[config.mk]
export PLATFORM = asap7
export DESIGN_NAME = eth_rx_frame_ctrl
export DESIGN_NICKNAME = d
export VERILOG_FILES = /design/src/rtl/eth_rx_frame_ctrl.sv
export SDC_FILE = /design/constraint.sdc
export NUM_CORES = 1
export LEC_CHECK = 0
export BUFFER_PORTS_ARGS = -buffer_cell BUFx2_ASAP7_75t_R
export CAP_MARGIN = 20
export CORE_MARGIN = 2
export CORE_UTILIZATION = 35
export CORNER = BC
export CTS_BUF_LIST = BUFx4_ASAP7_75t_R BUFx8_ASAP7_75t_R
export CTS_CLUSTER_DIAMETER = 30
export DETAILED_ROUTE_END_ITERATION = 7
export PLACE_DENSITY_LB_ADDON = 0.25
export SYNTH_ARGS = -nofsm -noshare
export SYNTH_HDL_FRONTEND = slang
export SYNTH_SLANG_ARGS = --single-unit
[constraint.sdc]
# times in ps, capacitances in fF
create_clock -name Clk -period 560 [get_ports Clk]
set_clock_uncertainty 15 [all_clocks]
set_input_delay 112 -clock Clk [delete_from_list [all_inputs] [get_ports Clk]]
set_output_delay 112 -clock Clk [all_outputs]
set_load 1 [all_outputs]
[src/rtl/eth_rx_frame_ctrl.sv]
// eth_rx_frame_ctrl
// RMII/MII receive frame controller. Finds preamble/SFD on the raw symbol
// stream, gates the external deserializer, holds back the last four bytes so
// the FCS never reaches the CRC engine, filters on DA/EtherType, checks
// length and CRC, and reports one status pulse per frame.
module eth_rx_frame_ctrl #(
  parameter int MII_WIDTH    = 2,
  parameter int PREAMBLE_MIN = 8,
  parameter int MIN_FRAME    = 64,
  parameter int MAX_FRAME    = 1518,
  parameter int CRC_LAT      = 2
) (
  input  logic                 Clk,
  input  logic                 Rst,
  input  logic [MII_WIDTH-1:0] Rxd,
  input  logic                 Crs_Dv,
  input  logic                 Byte_Rdy,
  input  logic [7:0]           Byte,
  input  logic [47:0]          Mac_Addr,
  input  logic                 Promisc,
  input  logic                 Type_Flt_En,
  input  logic [31:0]          Crc_Computed,
  output logic                 Rx_En,
  output logic                 Crc_Clr,
  output logic [7:0]           Crc_Byte,
  output logic                 Crc_Byte_Vld,
  output logic                 Frm_Done,
  output logic                 Frm_Good,
  output logic [3:0]           Frm_Status,
  output logic [15:0]          Frm_Len,
  output logic [15:0]          Eth_Type
);

  // Symbol patterns: preamble is 01 repeated; SFD is preamble with its MSB set
  localparam logic [MII_WIDTH-1:0] SYM_PRE = {(MII_WIDTH/2){2'b01}};
  localparam logic [MII_WIDTH-1:0] SYM_SFD = SYM_PRE | {1'b1, {(MII_WIDTH-1){1'b0}}};

  localparam logic [7:0]  PRE_SAT  = 8'(64 / MII_WIDTH);
  localparam logic [7:0]  PRE_MIN  = 8'(PREAMBLE_MIN);
  localparam logic [15:0] MIN_LEN  = 16'(MIN_FRAME);
  localparam logic [15:0] MAX_LEN  = 16'(MAX_FRAME);
  localparam logic [15:0] LEN_SAT  = 16'(MAX_FRAME + 1);
  localparam logic [7:0]  CRC_WAIT = 8'(CRC_LAT);
  localparam logic [7:0]  IPG_LAST = 8'(96 / MII_WIDTH - 1);

  localparam logic [2:0] ST_IDLE  = 3'd0;
  localparam logic [2:0] ST_PRE   = 3'd1;
  localparam logic [2:0] ST_DATA  = 3'd2;
  localparam logic [2:0] ST_CHECK = 3'd3;
  localparam logic [2:0] ST_IPG   = 3'd4;

  logic [2:0]      state;
  logic [7:0]      preCnt;
  logic            lowSeen;
  logic [7:0]      waitCnt;
  logic [7:0]      ipgCnt;

  // Delay line: dLine[0] is the oldest byte, dLine[3] the newest, so the
  // packed vector is directly the little-endian FCS once the frame ends.
  logic [3:0][7:0] dLine;
  logic [2:0]      fill;
  logic [15:0]     byteCnt;
  logic            daMatch;
  logic            daBcast;
  logic [15:0]     typeReg;

  logic            symPre;
  logic            symSfd;
  logic            sfdAccept;
  logic            byteAccept;
  logic [7:0]      macByte;
  logic            crcErr;
  logic            lenErr;
  logic            addrMiss;
  logic            typeMiss;
  logic [3:0]      status;

  // Symbol decode, frame acceptance and end-of-frame status evaluation
  always_comb begin
    symPre     = Crs_Dv && (Rxd == SYM_PRE);
    symSfd     = Crs_Dv && (Rxd == SYM_SFD);
    sfdAccept  = (state == ST_PRE) && symSfd && (preCnt >= PRE_MIN);
    byteAccept = (state == ST_DATA) && Byte_Rdy;

    crcErr   = (byteCnt < 16'd4) || (Crc_Computed != dLine);
    lenErr   = (byteCnt < MIN_LEN) || (byteCnt > MAX_LEN);
    addrMiss = !Promisc && !((byteCnt >= 16'd6) && (daMatch || daBcast));
    typeMiss = Type_Flt_En && (typeReg != 16'h0800) && (typeReg != 16'h0806);
    status   = {crcErr, lenErr, addrMiss, typeMiss};
  end

  // Local MAC byte expected at the current DA position (wire order MSB first)
  always_comb begin
    macByte = '0;
    case (byteCnt[2:0])
      3'd0:    macByte = Mac_Addr[47:40];
      3'd1:    macByte = Mac_Addr[39:32];
      3'd2:    macByte = Mac_Addr[31:24];
      3'd3:    macByte = Mac_Addr[23:16];
      3'd4:    macByte = Mac_Addr[15:8];
      3'd5:    macByte = Mac_Addr[7:0];
      default: macByte = '0;
    endcase
  end

  // Frame FSM: preamble hunt, data phase, CRC wait, status report, IPG
  always_ff @(posedge Clk) begin
    if (Rst) begin
      state      <= ST_IDLE;
      preCnt     <= '0;
      lowSeen    <= 1'b0;
      waitCnt    <= '0;
      ipgCnt     <= '0;
      Rx_En      <= 1'b0;
      Crc_Clr    <= 1'b0;
      Frm_Done   <= 1'b0;
      Frm_Good   <= 1'b0;
      Frm_Status <= '0;
      Frm_Len    <= '0;
      Eth_Type   <= '0;
    end else begin
      Crc_Clr  <= 1'b0;
      Frm_Done <= 1'b0;
      case (state)
        ST_IDLE: begin
          if (symPre) begin
            state  <= ST_PRE;
            preCnt <= 8'd1;
          end
        end
        ST_PRE: begin
          if (sfdAccept) begin
            state   <= ST_DATA;
            Rx_En   <= 1'b1;
            Crc_Clr <= 1'b1;
            lowSeen <= 1'b0;
          end else if (symPre) begin
            if (preCnt != PRE_SAT) preCnt <= preCnt + 8'd1;
          end else begin
            state <= ST_IDLE;
          end
        end
        ST_DATA: begin
          if (!Crs_Dv) begin
            if (lowSeen) begin
              state   <= ST_CHECK;
              Rx_En   <= 1'b0;
              waitCnt <= '0;
            end else begin
              lowSeen <= 1'b1;
            end
          end else begin
            lowSeen <= 1'b0;
          end
        end
        ST_CHECK: begin
          if (waitCnt == CRC_WAIT) begin
            Frm_Done   <= 1'b1;
            Frm_Good   <= ~|status;
            Frm_Status <= status;
            Frm_Len    <= byteCnt;
            Eth_Type   <= typeReg;
            ipgCnt     <= '0;
            state      <= ST_IPG;
          end else begin
            waitCnt <= waitCnt + 8'd1;
          end
        end
        ST_IPG: begin
          if (ipgCnt == IPG_LAST) state <= ST_IDLE;
          else                    ipgCnt <= ipgCnt + 8'd1;
        end
        default: state <= ST_IDLE;
      endcase
    end
  end

  // Byte datapath: 4-byte delay line, length count, DA and EtherType capture
  always_ff @(posedge Clk) begin
    if (Rst) begin
      dLine        <= '0;
      fill         <= '0;
      byteCnt      <= '0;
      daMatch      <= 1'b0;
      daBcast      <= 1'b0;
      typeReg      <= '0;
      Crc_Byte     <= '0;
      Crc_Byte_Vld <= 1'b0;
    end else begin
      Crc_Byte_Vld <= 1'b0;
      if (sfdAccept) begin
        dLine   <= '0;
        fill    <= '0;
        byteCnt <= '0;
        daMatch <= 1'b1;
        daBcast <= 1'b1;
        typeReg <= '0;
      end else if (byteAccept) begin
        dLine <= {Byte, dLine[3:1]};
        if (fill == 3'd4) begin
          Crc_Byte     <= dLine[0];
          Crc_Byte_Vld <= 1'b1;
        end else begin
          fill <= fill + 3'd1;
        end
        if (byteCnt != LEN_SAT) byteCnt <= byteCnt + 16'd1;
        if (byteCnt < 16'd6) begin
          if (Byte != macByte) daMatch <= 1'b0;
          if (Byte != 8'hFF)   daBcast <= 1'b0;
        end
        if (byteCnt == 16'd12) typeReg[15:8] <= Byte;
        if (byteCnt == 16'd13) typeReg[7:0]  <= Byte;
      end
    end
  end

endmodule

Yosys cells after proc, flatten, opt, wreduce, memory -nomap -nowiden
Index checks and enable logic that the tools add are counted.
{ "op_classes": {"n_addsub": 5, "n_mul": 0, "div_mod_pow": 0, "n_lt_le_gt_ge": 6, "eq_ne": 35, "shifts": 0, "muxes": 39, "n_bitwise": 5, "n_reduce_logical": 44} }
{ "op_table": {"columns": ["op", "count"], "rows": [
  ["2-to-1 mux 8 bit", 9],
  ["case mux 8 bit (2 select lines)", 3],
  ["case mux 8 bit (6 select lines)", 1],
  ["== test 16 x 4 -> 1 bit, second input constant", 2],
  ["< comparator 16 x 3 -> 1 bit, second input constant", 2],
  ["!= test 16 x 12 -> 1 bit, second input constant", 2],
  ["!= test 32 bit", 1],
  ["adder 8 x 1 -> 8 bit, second input constant", 3],
  ["2-to-1 mux 3 bit", 7],
  ["!= test 2 bit, second input constant", 10],
  ["adder 16 x 1 -> 16 bit, second input constant", 1],
  ["greater-or-equal comparator 16 x 3 -> 1 bit, second input constant", 1],
  ["greater-than comparator 16 x 11 -> 1 bit, second input constant", 1],
  ["< comparator 16 x 7 -> 1 bit, second input constant", 1],
  ["2-to-1 mux 1 bit", 16],
  ["!= test 16 x 11 -> 1 bit, second input constant", 1],
  ["nonzero test 2 bit", 8],
  ["case mux 3 bit (5 select lines)", 1],
  ["== test 3 x 2 -> 1 bit, second input constant", 4],
  ["== test 3 bit, second input constant", 4],
  ["AND reduction 2 bit", 6],
  ["AND reduction 3 bit", 4],
  ["logical AND 1 bit", 9],
  ["== test 8 x 2 -> 1 bit, second input constant", 1],
  ["22 further kinds", 36]
]} }
{ "totals": {"reg_bits": 146, "latchBits": 0, "ramBits": 0, "romBits": 0, "input_bits": 96, "output_inout_bits": 49, "wordCells": 158, "memories": 0} }

Logic depth before layout (Yosys ltp)
Gate-level depths: netlist of run 1.
{ "depth": {"word_depth": 7, "depth_mapped": 9, "ltp_nobuf": 7} }

Worst setup path after synthesis of run 1
Ideal clock, no wire load.
{ "synth_path": {"path_kind": "input to register", "startpoint": "in Byte_Rdy", "endpoint": "reg byteCnt[15]", "setup_ps": 14.9, "arrival_time_ps": 295.8, "t_required_ps": 530.1, "setup_slack_ps": 234.3, "path_stages": 7, "n_path_buf": 0, "path_cell_list": "INVx1 > OR5x1 > OR5x1 > OR4x1 > OR3x1 > XOR2x2 > AND2x4"} }
{ "synth_between": {"elab_chain_cells": 2} }
{ "synth_lines": {"columns": ["element", "line_no", "text"], "rows": [
  ["start: declaration", "17", "input logic Byte_Rdy,"],
  ["logical AND 1 bit", "83", "byteAccept = (state == ST_DATA) && Byte_Rdy;"],
  ["AND reduction 2 bit (no line)", null, null],
  ["end signal: assignment", "206", "if (byteCnt != LEN_SAT) byteCnt <= byteCnt + 16'd1;"],
  ["end: declaration", "62", "logic [15:0] byteCnt;"]
]} }
Every way passes these cells.
A chain may end at the register's enable or synchronous reset.

Final worst setup path of run 1
{ "layout_path": {"startpoint": "reg byteCnt[0]", "endpoint": "reg byteCnt[15]"} }
{ "layout_between": {"elab_chain_cells": 2, "elab_cells_between_ends": 3, "classes_between": "add/sub: 1; eq/ne: 1; reduce/logical: 1"} }
{ "layout_lines": {"columns": ["element"], "rows": [
  ["parallel branches: the longest is 2 deep, another holds adder 16 x 1 -> 16 bit"]
]} }
Parallel ways; which one is timed is not known.

==> out/metrics.cfg, run 1 <==
[worst_setup_path]
crit_required_ps = 595
crit_slowest_cell = DFFHQNx1
critPathLaunchType = flip-flop
crit_path_end_kind = flip-flop
critPathArrivalTime_ps = 386
path_class = flip-flop to flip-flop
crit_path_frequent_cell = OR5x1
r2r_setup_slack_ps = 209
timing.rr.end = byteCnt[15]
r2r_start = byteCnt[0]
slowest_delay_ps = 82
cp_cell_sequence = OR5x1 -> OR5x1 -> OR5x1 -> OR4x1 -> OR3x1 -> XOR2x2 -> AND2x4
critPathMaxFanout = 24
crit_buf_inv = 0
reg2reg_depth = 7
cp_top_family = simple AND/OR/NAND/NOR gates

[power_and_ir_drop]
fin_total_pwr_mw = 0.770
power_frac_seq_pct = 51.4
ir_drop_v = 0.00155
pwr-share-comb_pct = 6.5
cellPowerDensity_nw_per_um2 = 6400
switching_share_pct = 22.6
p_clk_share_pct = 42.1
p_sw_mw = 0.174
p_int_mw = 0.597
p_leak_nw = 81.9

[clock_network]
cts.sinks = 146
cts_buffer_depth = 2
cts_root_buffer = BUFx4
postCtsHoldBufs = 0
post-cts-setup-buffer-count = 0
cts_made_buffers = 17
h-tree-depth = 4
clkTransAtPathRegs_ps = 13
cts_tree = done
cts_resized = 0
insertion_delay_ps = 60

[min_path]
hold_depth = 1
hp-class = flip-flop to flip-flop
hp-start = Frm_Good
holdPathEnd = Frm_Good

[finish]
antenna_cells = 0
final_util_pct = 41.1
nets = 1024
drive_gt1_share_pct = 41.7
syn_to_final_growth_pct = 14.8

[die]
dieArea_um2 = 454
die_y_um = 21.3
core_um2 = 293
die_w_um = 21.3
io_pins = 145
start_util_pct = 35.8
rows = 63

[logic_synthesis]
syn-cell-area_um2 = 105
synthTopCellsByArea = DFFHQNx1, OA211x2, NAND2x1, XNOR2x2, INVx1
ys_warn_count = 1
ys_seq_area_share_pct = 40.6
netlist_instances = 809
synth_seq_cells = 146
syn_avg_cell_area_um2 = 0.130
synth.largest_area_cell = DFFHQNx1
syn-num-nets = 905
synth_top_area_share_pct = 40.6
ys_types = 28

[sta]
worst_pin_slew_ps = 178
slew_violations = 0
holdWs_ps = 20.2
finalSetupTns_ps = 0
max_freq_ghz = 2.85
worst_slew_margin_rel_pct = 44.2
fin_ws_ps = 209
hold_viol = 0
period_share_pct = 62.7
rsz0062_at_grt = false
min_period_ps = 351
setup_viol = 0

[grt]
grtUsagem4_pct = 3.65
grtUsagem2_pct = 13.7
grtUsagem3_pct = 11.6
grt_pass1_vias = 6698
grt_pass1_wl_um = 3640
top_usage_layer = M2
grt_max_degree = 57
grt.overflow.total = 0
grt_usage_pct = 6.29

[drt]
dr_wl_m4_um = 243
viasPerCell = 6.97
firstDrtPassIters = 4
wl_per_cell_um = 2.27
drc_errors = 0
drt_iter0_markers = 202
wirelength_um = 2420
antenna_left = 0
routedLengthm2_um = 988
via_count = 7431
route.m3.wl_um = 1090

[place]
port_buffers = 144
detailedPlace.worstSlack_ps = 202
dp_hpwl_um = 1830
gp_congestion = 0.547

[status]
status = finished clean

[flow_run]
drv_cap = 0

-- registers in the layout, summed over array words and instances (netlist names), 3 cells and up --
name,count
typeReg,16
ipgCnt,8
byteCnt,16
Crc_Byte,8
state,3
dLine,32
Frm_Len,16
Eth_Type,16
fill,3
Frm_Status,4
preCnt,8
waitCnt,8
-- stage by stage --
stage	cells	cell area, µm²
2_1_floorplan	809	105
3_3_place_gp	1034	116
3_5_place_dp	1034	116
4_1_cts	1065	120
5_1_grt	1066	120
6_report	1066	120
-- cells in the final DEF, fill, tap and decap left out, types with 20 or more instances in the layout --
master,count
DFFHQNx1,146
BUFx2,144
INVx1,106
NAND2x1,99
OA211x2,97
AND2x2,41
XNOR2x2,36
AND3x1,34
AO21x1,31
OR3x1,25
OR5x1,21
BUFx8,20
-- synthesized netlist by cell type --
cell type	n
BUFx3	2
OAI22x1	2
AO32x1	7
XNOR2x2	36
BUFx2	44
NOR3x1	1
AND4x1	7
AO221x1	3
OAI21x1	13
AND5x1	9
AND2x2	41
DFFHQNx1	146
OR5x1	21
NAND2x1	99
XOR2x2	16
OR2x2	16
AO21x1	31
AOI211x1	1
AND3x1	34
OA21x2	8
AO22x1	5
AND2x4	1
OR4x1	16
OR3x1	25
INVx1	106
OA211x2	97
NOR2x1	14
AOI21x1	8
-- logic make-up after synthesis --
group	synth area share, %
AOI/OAI and AO/OA	18.8
xor gates and xnor gates	7.96
buffers and inverters	7.65
DFF	40.6
and+or+nand+nor	25.0
-- how the worst max path moves through the flow --
stage / from / end / cells after the start
2_1_floorplan: Byte_Rdy / byteCnt[15] / 7
3_3_place_gp: Byte_Rdy / typeReg[14] / 6
3_5_place_dp: Byte_Rdy / typeReg[13] / 6
4_1_cts: byteCnt[0] / byteCnt[15] / 7
5_1_grt: byteCnt[0] / byteCnt[15] / 7
6_report: byteCnt[0] / byteCnt[15] / 7
-- layout make-up --
type | count | area, µm²
inverters | 106 | 4.64
clock inverters | 10 | 0.700
flip-flops and latches | 146 | 42.6
fillers | 1499 | 173
clock buffers | 21 | 3.60
multi-input cells | 511 | 54.2
repair buffers | 146 | 10.9
well taps | 126 | 3.67
-- power by group through the flow --
| stage | sequential, mW | clock, mW | combinational (mW) |
|---|---|---|---|
| 2_1_floorplan | 0.407 | 0 | 0.0315 |
| 3_3_place_gp | 0.409 | 0 | 0.0492 |
| 3_5_place_dp | 0.409 | 0 | 0.0493 |
| 4_1_cts | 0.396 | 0.328 | 0.0494 |
| 5_1_grt | 0.396 | 0.341 | 0.0521 |
| 6_report | 0.396 | 0.325 | 0.0499 |
-- layer usage --
layer  share of wire, %  vias to the layer above
M1                    -                     3019
M2                   41                     3984
M3                   45                      324
M4                   10                      102
M5                  4.1                        2
M6                    0                        0
M7                    0                        -
No activity file was read; power rests on OpenSTA's default activity.
==> inputs of run 2 (changes only) <==
==> constraint.sdc (replaced) <==
# times in ps, capacitances in fF
create_clock -name Clk -period 280 [get_ports Clk]
set_clock_uncertainty 15 [all_clocks]
set_input_delay 56 -clock Clk [delete_from_list [all_inputs] [get_ports Clk]]
set_output_delay 56 -clock Clk [all_outputs]
set_load 1 [all_outputs]
==> run 2 against run 1 <==
Effect of this change: count of clock-buffer cells in the layout decreased by 3; cell area grew 3.3%; critical endpoint is now daMatch; core utilization grew 1.4 points; sequential share of layout area fell by 1.1 points; largest cell class unchanged; setup slack lost 200 ps; flip-flop and latch count unchanged.
==> out/metrics.cfg, run 2 (synthesis results as in run 1) <==
[place]
dp_hpwl_um = 1900
dp_cells = 1081
detailed_place.area_um2 = 120
port_buffers = 144
gp_congestion = 0.545

[finish]
regMostFlops = dLine
drive_gt1_share_pct = 44.5
largest_register_ffs = 32
antenna_cells = 0
final_util_pct = 42.4
layout_commonest_cell = DFFHQNx1
syn_to_final_growth_pct = 18.6
nets = 1070
layout_common_cells = DFFHQNx1, BUFx2, INVx1
fin_cells = 1113
post-route-cell-area_um2 = 124

[drt]
firstDrtPassIters = 4
drc_errors = 0
drt_iter0_markers = 241
routedLengthm2_um = 1020
via_count = 7570
viasPerCell = 6.80
dr_wl_m4_um = 270
antenna_left = 0
wirelength_um = 2450
wl_per_cell_um = 2.20
route.m3.wl_um = 1070

[clock_network]
post-cts-setup-buffer-count = 0
postCtsHoldBufs = 0
cts_root_buffer = BUFx4
cts_made_buffers = 17
cts.sinks = 146
cts_buffer_depth = 2
cts_resized = 0
clkTransAtPathRegs_ps = 14
insertion_delay_ps = 59
h-tree-depth = 4
cts_tree = done

[worst_setup_path]
critPathArrivalTime_ps = 302
r2r_setup_slack_ps = 13
path_depth = 9
critPathLaunchType = flip-flop
cp-endpoint = daMatch
path_class = flip-flop to flip-flop
timing.rr.end = daMatch
critPathMaxFanout = 23
crit_start = byteCnt[0]
cp_top_family = buffers and inverters
cp_cell_sequence = BUFx3 -> INVx1 -> BUFx6f -> AO21x1 -> AND3x1 -> OR4x1 -> XOR2x2 -> OR5x1 -> OAI21x1
crit_slowest_cell = DFFHQNx1
crit_required_ps = 314
r2r_start = byteCnt[0]
slowest_delay_ps = 39
crit_buf_inv = 3
reg2reg_depth = 9
crit_path_end_kind = flip-flop

[sta]
worst_slew_margin_rel_pct = 66.2
hold_viol = 0
min_period_ps = 267
rsz0062_at_grt = false
max_freq_ghz = 3.74
period_share_pct = 95.5
worst_pin_slew_ps = 108
setup_viol = 0
holdWs_ps = 6.61
slew_violations = 0

[die]
dieArea_um2 = 454
core_um2 = 293
die_w_um = 21.3
io_pins = 145
start_util_pct = 35.8
rows = 63
die_y_um = 21.3

[power_and_ir_drop]
ir_drop_v = 0.00368
p_sw_mw = 0.365
cellPowerDensity_nw_per_um2 = 12200
switching_share_pct = 24.1
fin_total_pwr_mw = 1.51
p_int_mw = 1.15
pwr-share-comb_pct = 6.9
p_leak_nw = 88.4
p_clk_share_pct = 41.0
power_frac_seq_pct = 52.2

[grt]
grt.overflow.total = 0
grt_pass1_wl_um = 3740
grt_usage_pct = 6.40
grt_max_degree = 52
grt_pass1_vias = 7003

[min_path]
hold_depth = 3
hp-class = input pin to flip-flop

[status]
status = finished clean

[flow_run]
drv_cap = 0

[run 2: routing by layer]
metal | GRT usage [%] | part of all wire [%] | vias up
M1 | - | - | 3112
M2 | 14.3 | 42 | 3989
M3 | 11.6 | 44 | 380
M4 | 3.64 | 11 | 89
M5 | 1.90 | 3.5 | 0
M6 | 0 | 0 | 0
M7 | 0 | 0 | -
[run 2: power groups by stage]
stage | Combinational [mW] | Sequential [mW] | Clock (mW)
after floorplan | 0.0630 | 0.814 | 0
after global placement | 0.104 | 0.816 | 0
after detailed placement | 0.104 | 0.816 | 0
after CTS | 0.104 | 0.790 | 0.630
after global routing | 0.109 | 0.789 | 0.652
final | 0.104 | 0.790 | 0.620
[run 2: area by class of cell]
class	instances	area, µm²
Fill cell	1504	169
Multi-Input combinational cell	511	54.2
Sequential cell	146	42.6
Timing Repair Buffer	192	15.1
Inverter	106	4.64
Tap cell	126	3.67
Clock buffer	18	3.00
Clock inverter	14	1.09
[run 2: worst min path at each step]
stage	startpoint	to	slack (ps)
final	Crs_Dv	lowSeen	7
after detailed placement	Frm_Good	Frm_Good	21
after CTS	Crs_Dv	lowSeen	5
after global routing	Crs_Dv	lowSeen	3
after global placement	Frm_Good	Frm_Good	20
after floorplan	Frm_Good	Frm_Good	19
[run 2: tightest hold or removal path, cell delays in order]
cell	delay, ps
BUFx2	14
OR4x1	14
AOI21x1	7
[run 2: metrics by stage]
stage	setup WS, ps	TNS [ps]
finish	12.6	0
floorplan	-11.0	-11.0
global placement	11.8	0
detailed placement	11.6	0
global route	1.78	0
CTS	10.3	0
==> inputs of run 3 (changes only) <==
--- a/config.mk
+++ b/config.mk
@@ -14,6 +14,7 @@
 export CTS_CLUSTER_DIAMETER = 30
 export DETAILED_ROUTE_END_ITERATION = 7
 export PLACE_DENSITY_LB_ADDON = 0.25
+export REMOVE_ABC_BUFFERS = 1
 export SYNTH_ARGS = -nofsm -noshare
 export SYNTH_HDL_FRONTEND = slang
 export SYNTH_SLANG_ARGS = --single-unit
==> constraint.sdc (replaced) <==
# times in ps, capacitances in fF
create_clock -name Clk -period 270 [get_ports Clk]
set_clock_uncertainty 15 [all_clocks]
set_input_delay 54 -clock Clk [delete_from_list [all_inputs] [get_ports Clk]]
set_output_delay 54 -clock Clk [all_outputs]
set_load 1 [all_outputs]
==> run 3 against run 2 <==
Effect of this change: combinational power is 8% higher; critical path depth is 2 lower; register-to-register slack worse by 8 ps; global-route usage hardly changed; critical path type unchanged.
==> out/metrics.cfg, run 3 (synthesis results as in run 1) <==
[drt]
antenna_left = 0
drc_errors = 0
firstDrtPassIters = 4
via_count = 7662
wirelength_um = 2440
drt_iter0_markers = 229
viasPerCell = 6.83
wl_per_cell_um = 2.18

[power_and_ir_drop]
p_leak_nw = 89.4
ir_drop_v = 0.00402
fin_total_pwr_mw = 1.64
cellPowerDensity_nw_per_um2 = 13100

[finish]
antenna_cells = 0
regMostFlops = dLine
syn_to_final_growth_pct = 20.0
drive_gt1_share_pct = 45.0
largest_register_ffs = 32
layout_common_cells = DFFHQNx1, BUFx2, INVx1
nets = 1078

[grt]
grt_max_degree = 49
grt.overflow.total = 0
grt_usage_pct = 6.41
grt_pass1_vias = 7006
grt_pass1_wl_um = 3730

[clock_network]
cts_buffer_depth = 2
cts.sinks = 146
cts_made_buffers = 17
h-tree-depth = 4
cts_tree = done
clkTransAtPathRegs_ps = 15
insertion_delay_ps = 61
cts_root_buffer = BUFx4
post-cts-setup-buffer-count = 0

[worst_setup_path]
path_class = flip-flop to flip-flop
reg2reg_depth = 7
critPathArrivalTime_ps = 303
crit_required_ps = 307
critPathLaunchType = flip-flop
critPathMaxFanout = 4
crit_path_end_kind = flip-flop

[die]
die_y_um = 21.3
die_w_um = 21.3
dieArea_um2 = 454
io_pins = 145
start_util_pct = 35.8
rows = 63
core_um2 = 293

[place]
port_buffers = 144
gp_congestion = 0.537
dp_hpwl_um = 1910
detailedPlace.worstSlack_ps = -4.92

[sta]
rsz0062_at_grt = false
max_freq_ghz = 3.76
slew_violations = 0
worst_pin_slew_ps = 63.0
finalSetupTns_ps = 0
hold_viol = 0
fin_ws_ps = 4.19
min_period_ps = 266
worst_slew_margin_rel_pct = 80.3
period_share_pct = 98.4
setup_viol = 0

[min_path]
hp-class = input pin to flip-flop
hold_depth = 2

[flow_run]
drv_cap = 0

[status]
status = finished clean

[run 3: path summary, 6_finish.rpt]
kind	endpoint	slack, ps	from
min	typeReg[11]	8	Byte[3]
min reg2reg	Frm_Good	23	Frm_Good
max reg2reg	byteCnt[15]	4	byteCnt[0]
max	byteCnt[15]	4	byteCnt[0]
[run 3: worst max-delay path: stages (launching register included)]
cell and delay [ps]:
DFFHQNx1 41, OR5x1 38, OR5x1 37, OR5x1 36, OR4x1 28, OR3x1 23
XOR2x2 25, AND2x4 13
[run 3: what timing repair did]
action,4_1_cts,5_1_grt
setup endpoints to repair,1,9
resized for setup,0,1
hold buffers,2,0
pin swaps,4,1
endpoints found under the hold margin,2,0
[run 3: area by class of cell]
cell class | count | area (µm²)
Timing Repair Buffer | 200 | 15.7
Fill cell | 1490 | 167
Inverter | 106 | 4.65
Clock buffer | 18 | 3.08
Clock inverter | 14 | 1.92
Tap cell | 126 | 3.67
Sequential cell | 146 | 42.6
Multi-Input combinational cell | 511 | 54.2
[run 3: where the power goes]
part           internal (mW)  switching, mW  total, mW
Clock                  0.337          0.376      0.714
Sequential             0.816        0.00128      0.817
Combinational         0.0637         0.0480      0.112
Total                   1.22          0.426       1.64
[run 3: per-layer routing]
metal  vias up  wire [µm]  global-route usage, %
M5           2        101                   1.97
M1        3128          -                      -
M6           0          0                      0
M7           -          0                      0
M2        4088       1040                   14.6
M4         101        231                   3.34
M3         343       1080                   11.6
[run 3: through the flow]
| step | util (%) | hold slack [ps] | std cells | area [µm²] |
|---|---|---|---|---|
| 6_report | 42.9 | 8.23 | 1121 | 126 |
| 5_1_grt | 42.9 | 4.16 | 1121 | 126 |
| 4_1_cts | 42.9 | 5.39 | 1121 | 126 |
| 3_5_place_dp | 41.2 | 23.2 | 1087 | 121 |
| 3_3_place_gp | 41.2 | 23.5 | 1087 | 121 |
| 2_1_floorplan | - | 19.0 | 763 | 101 |
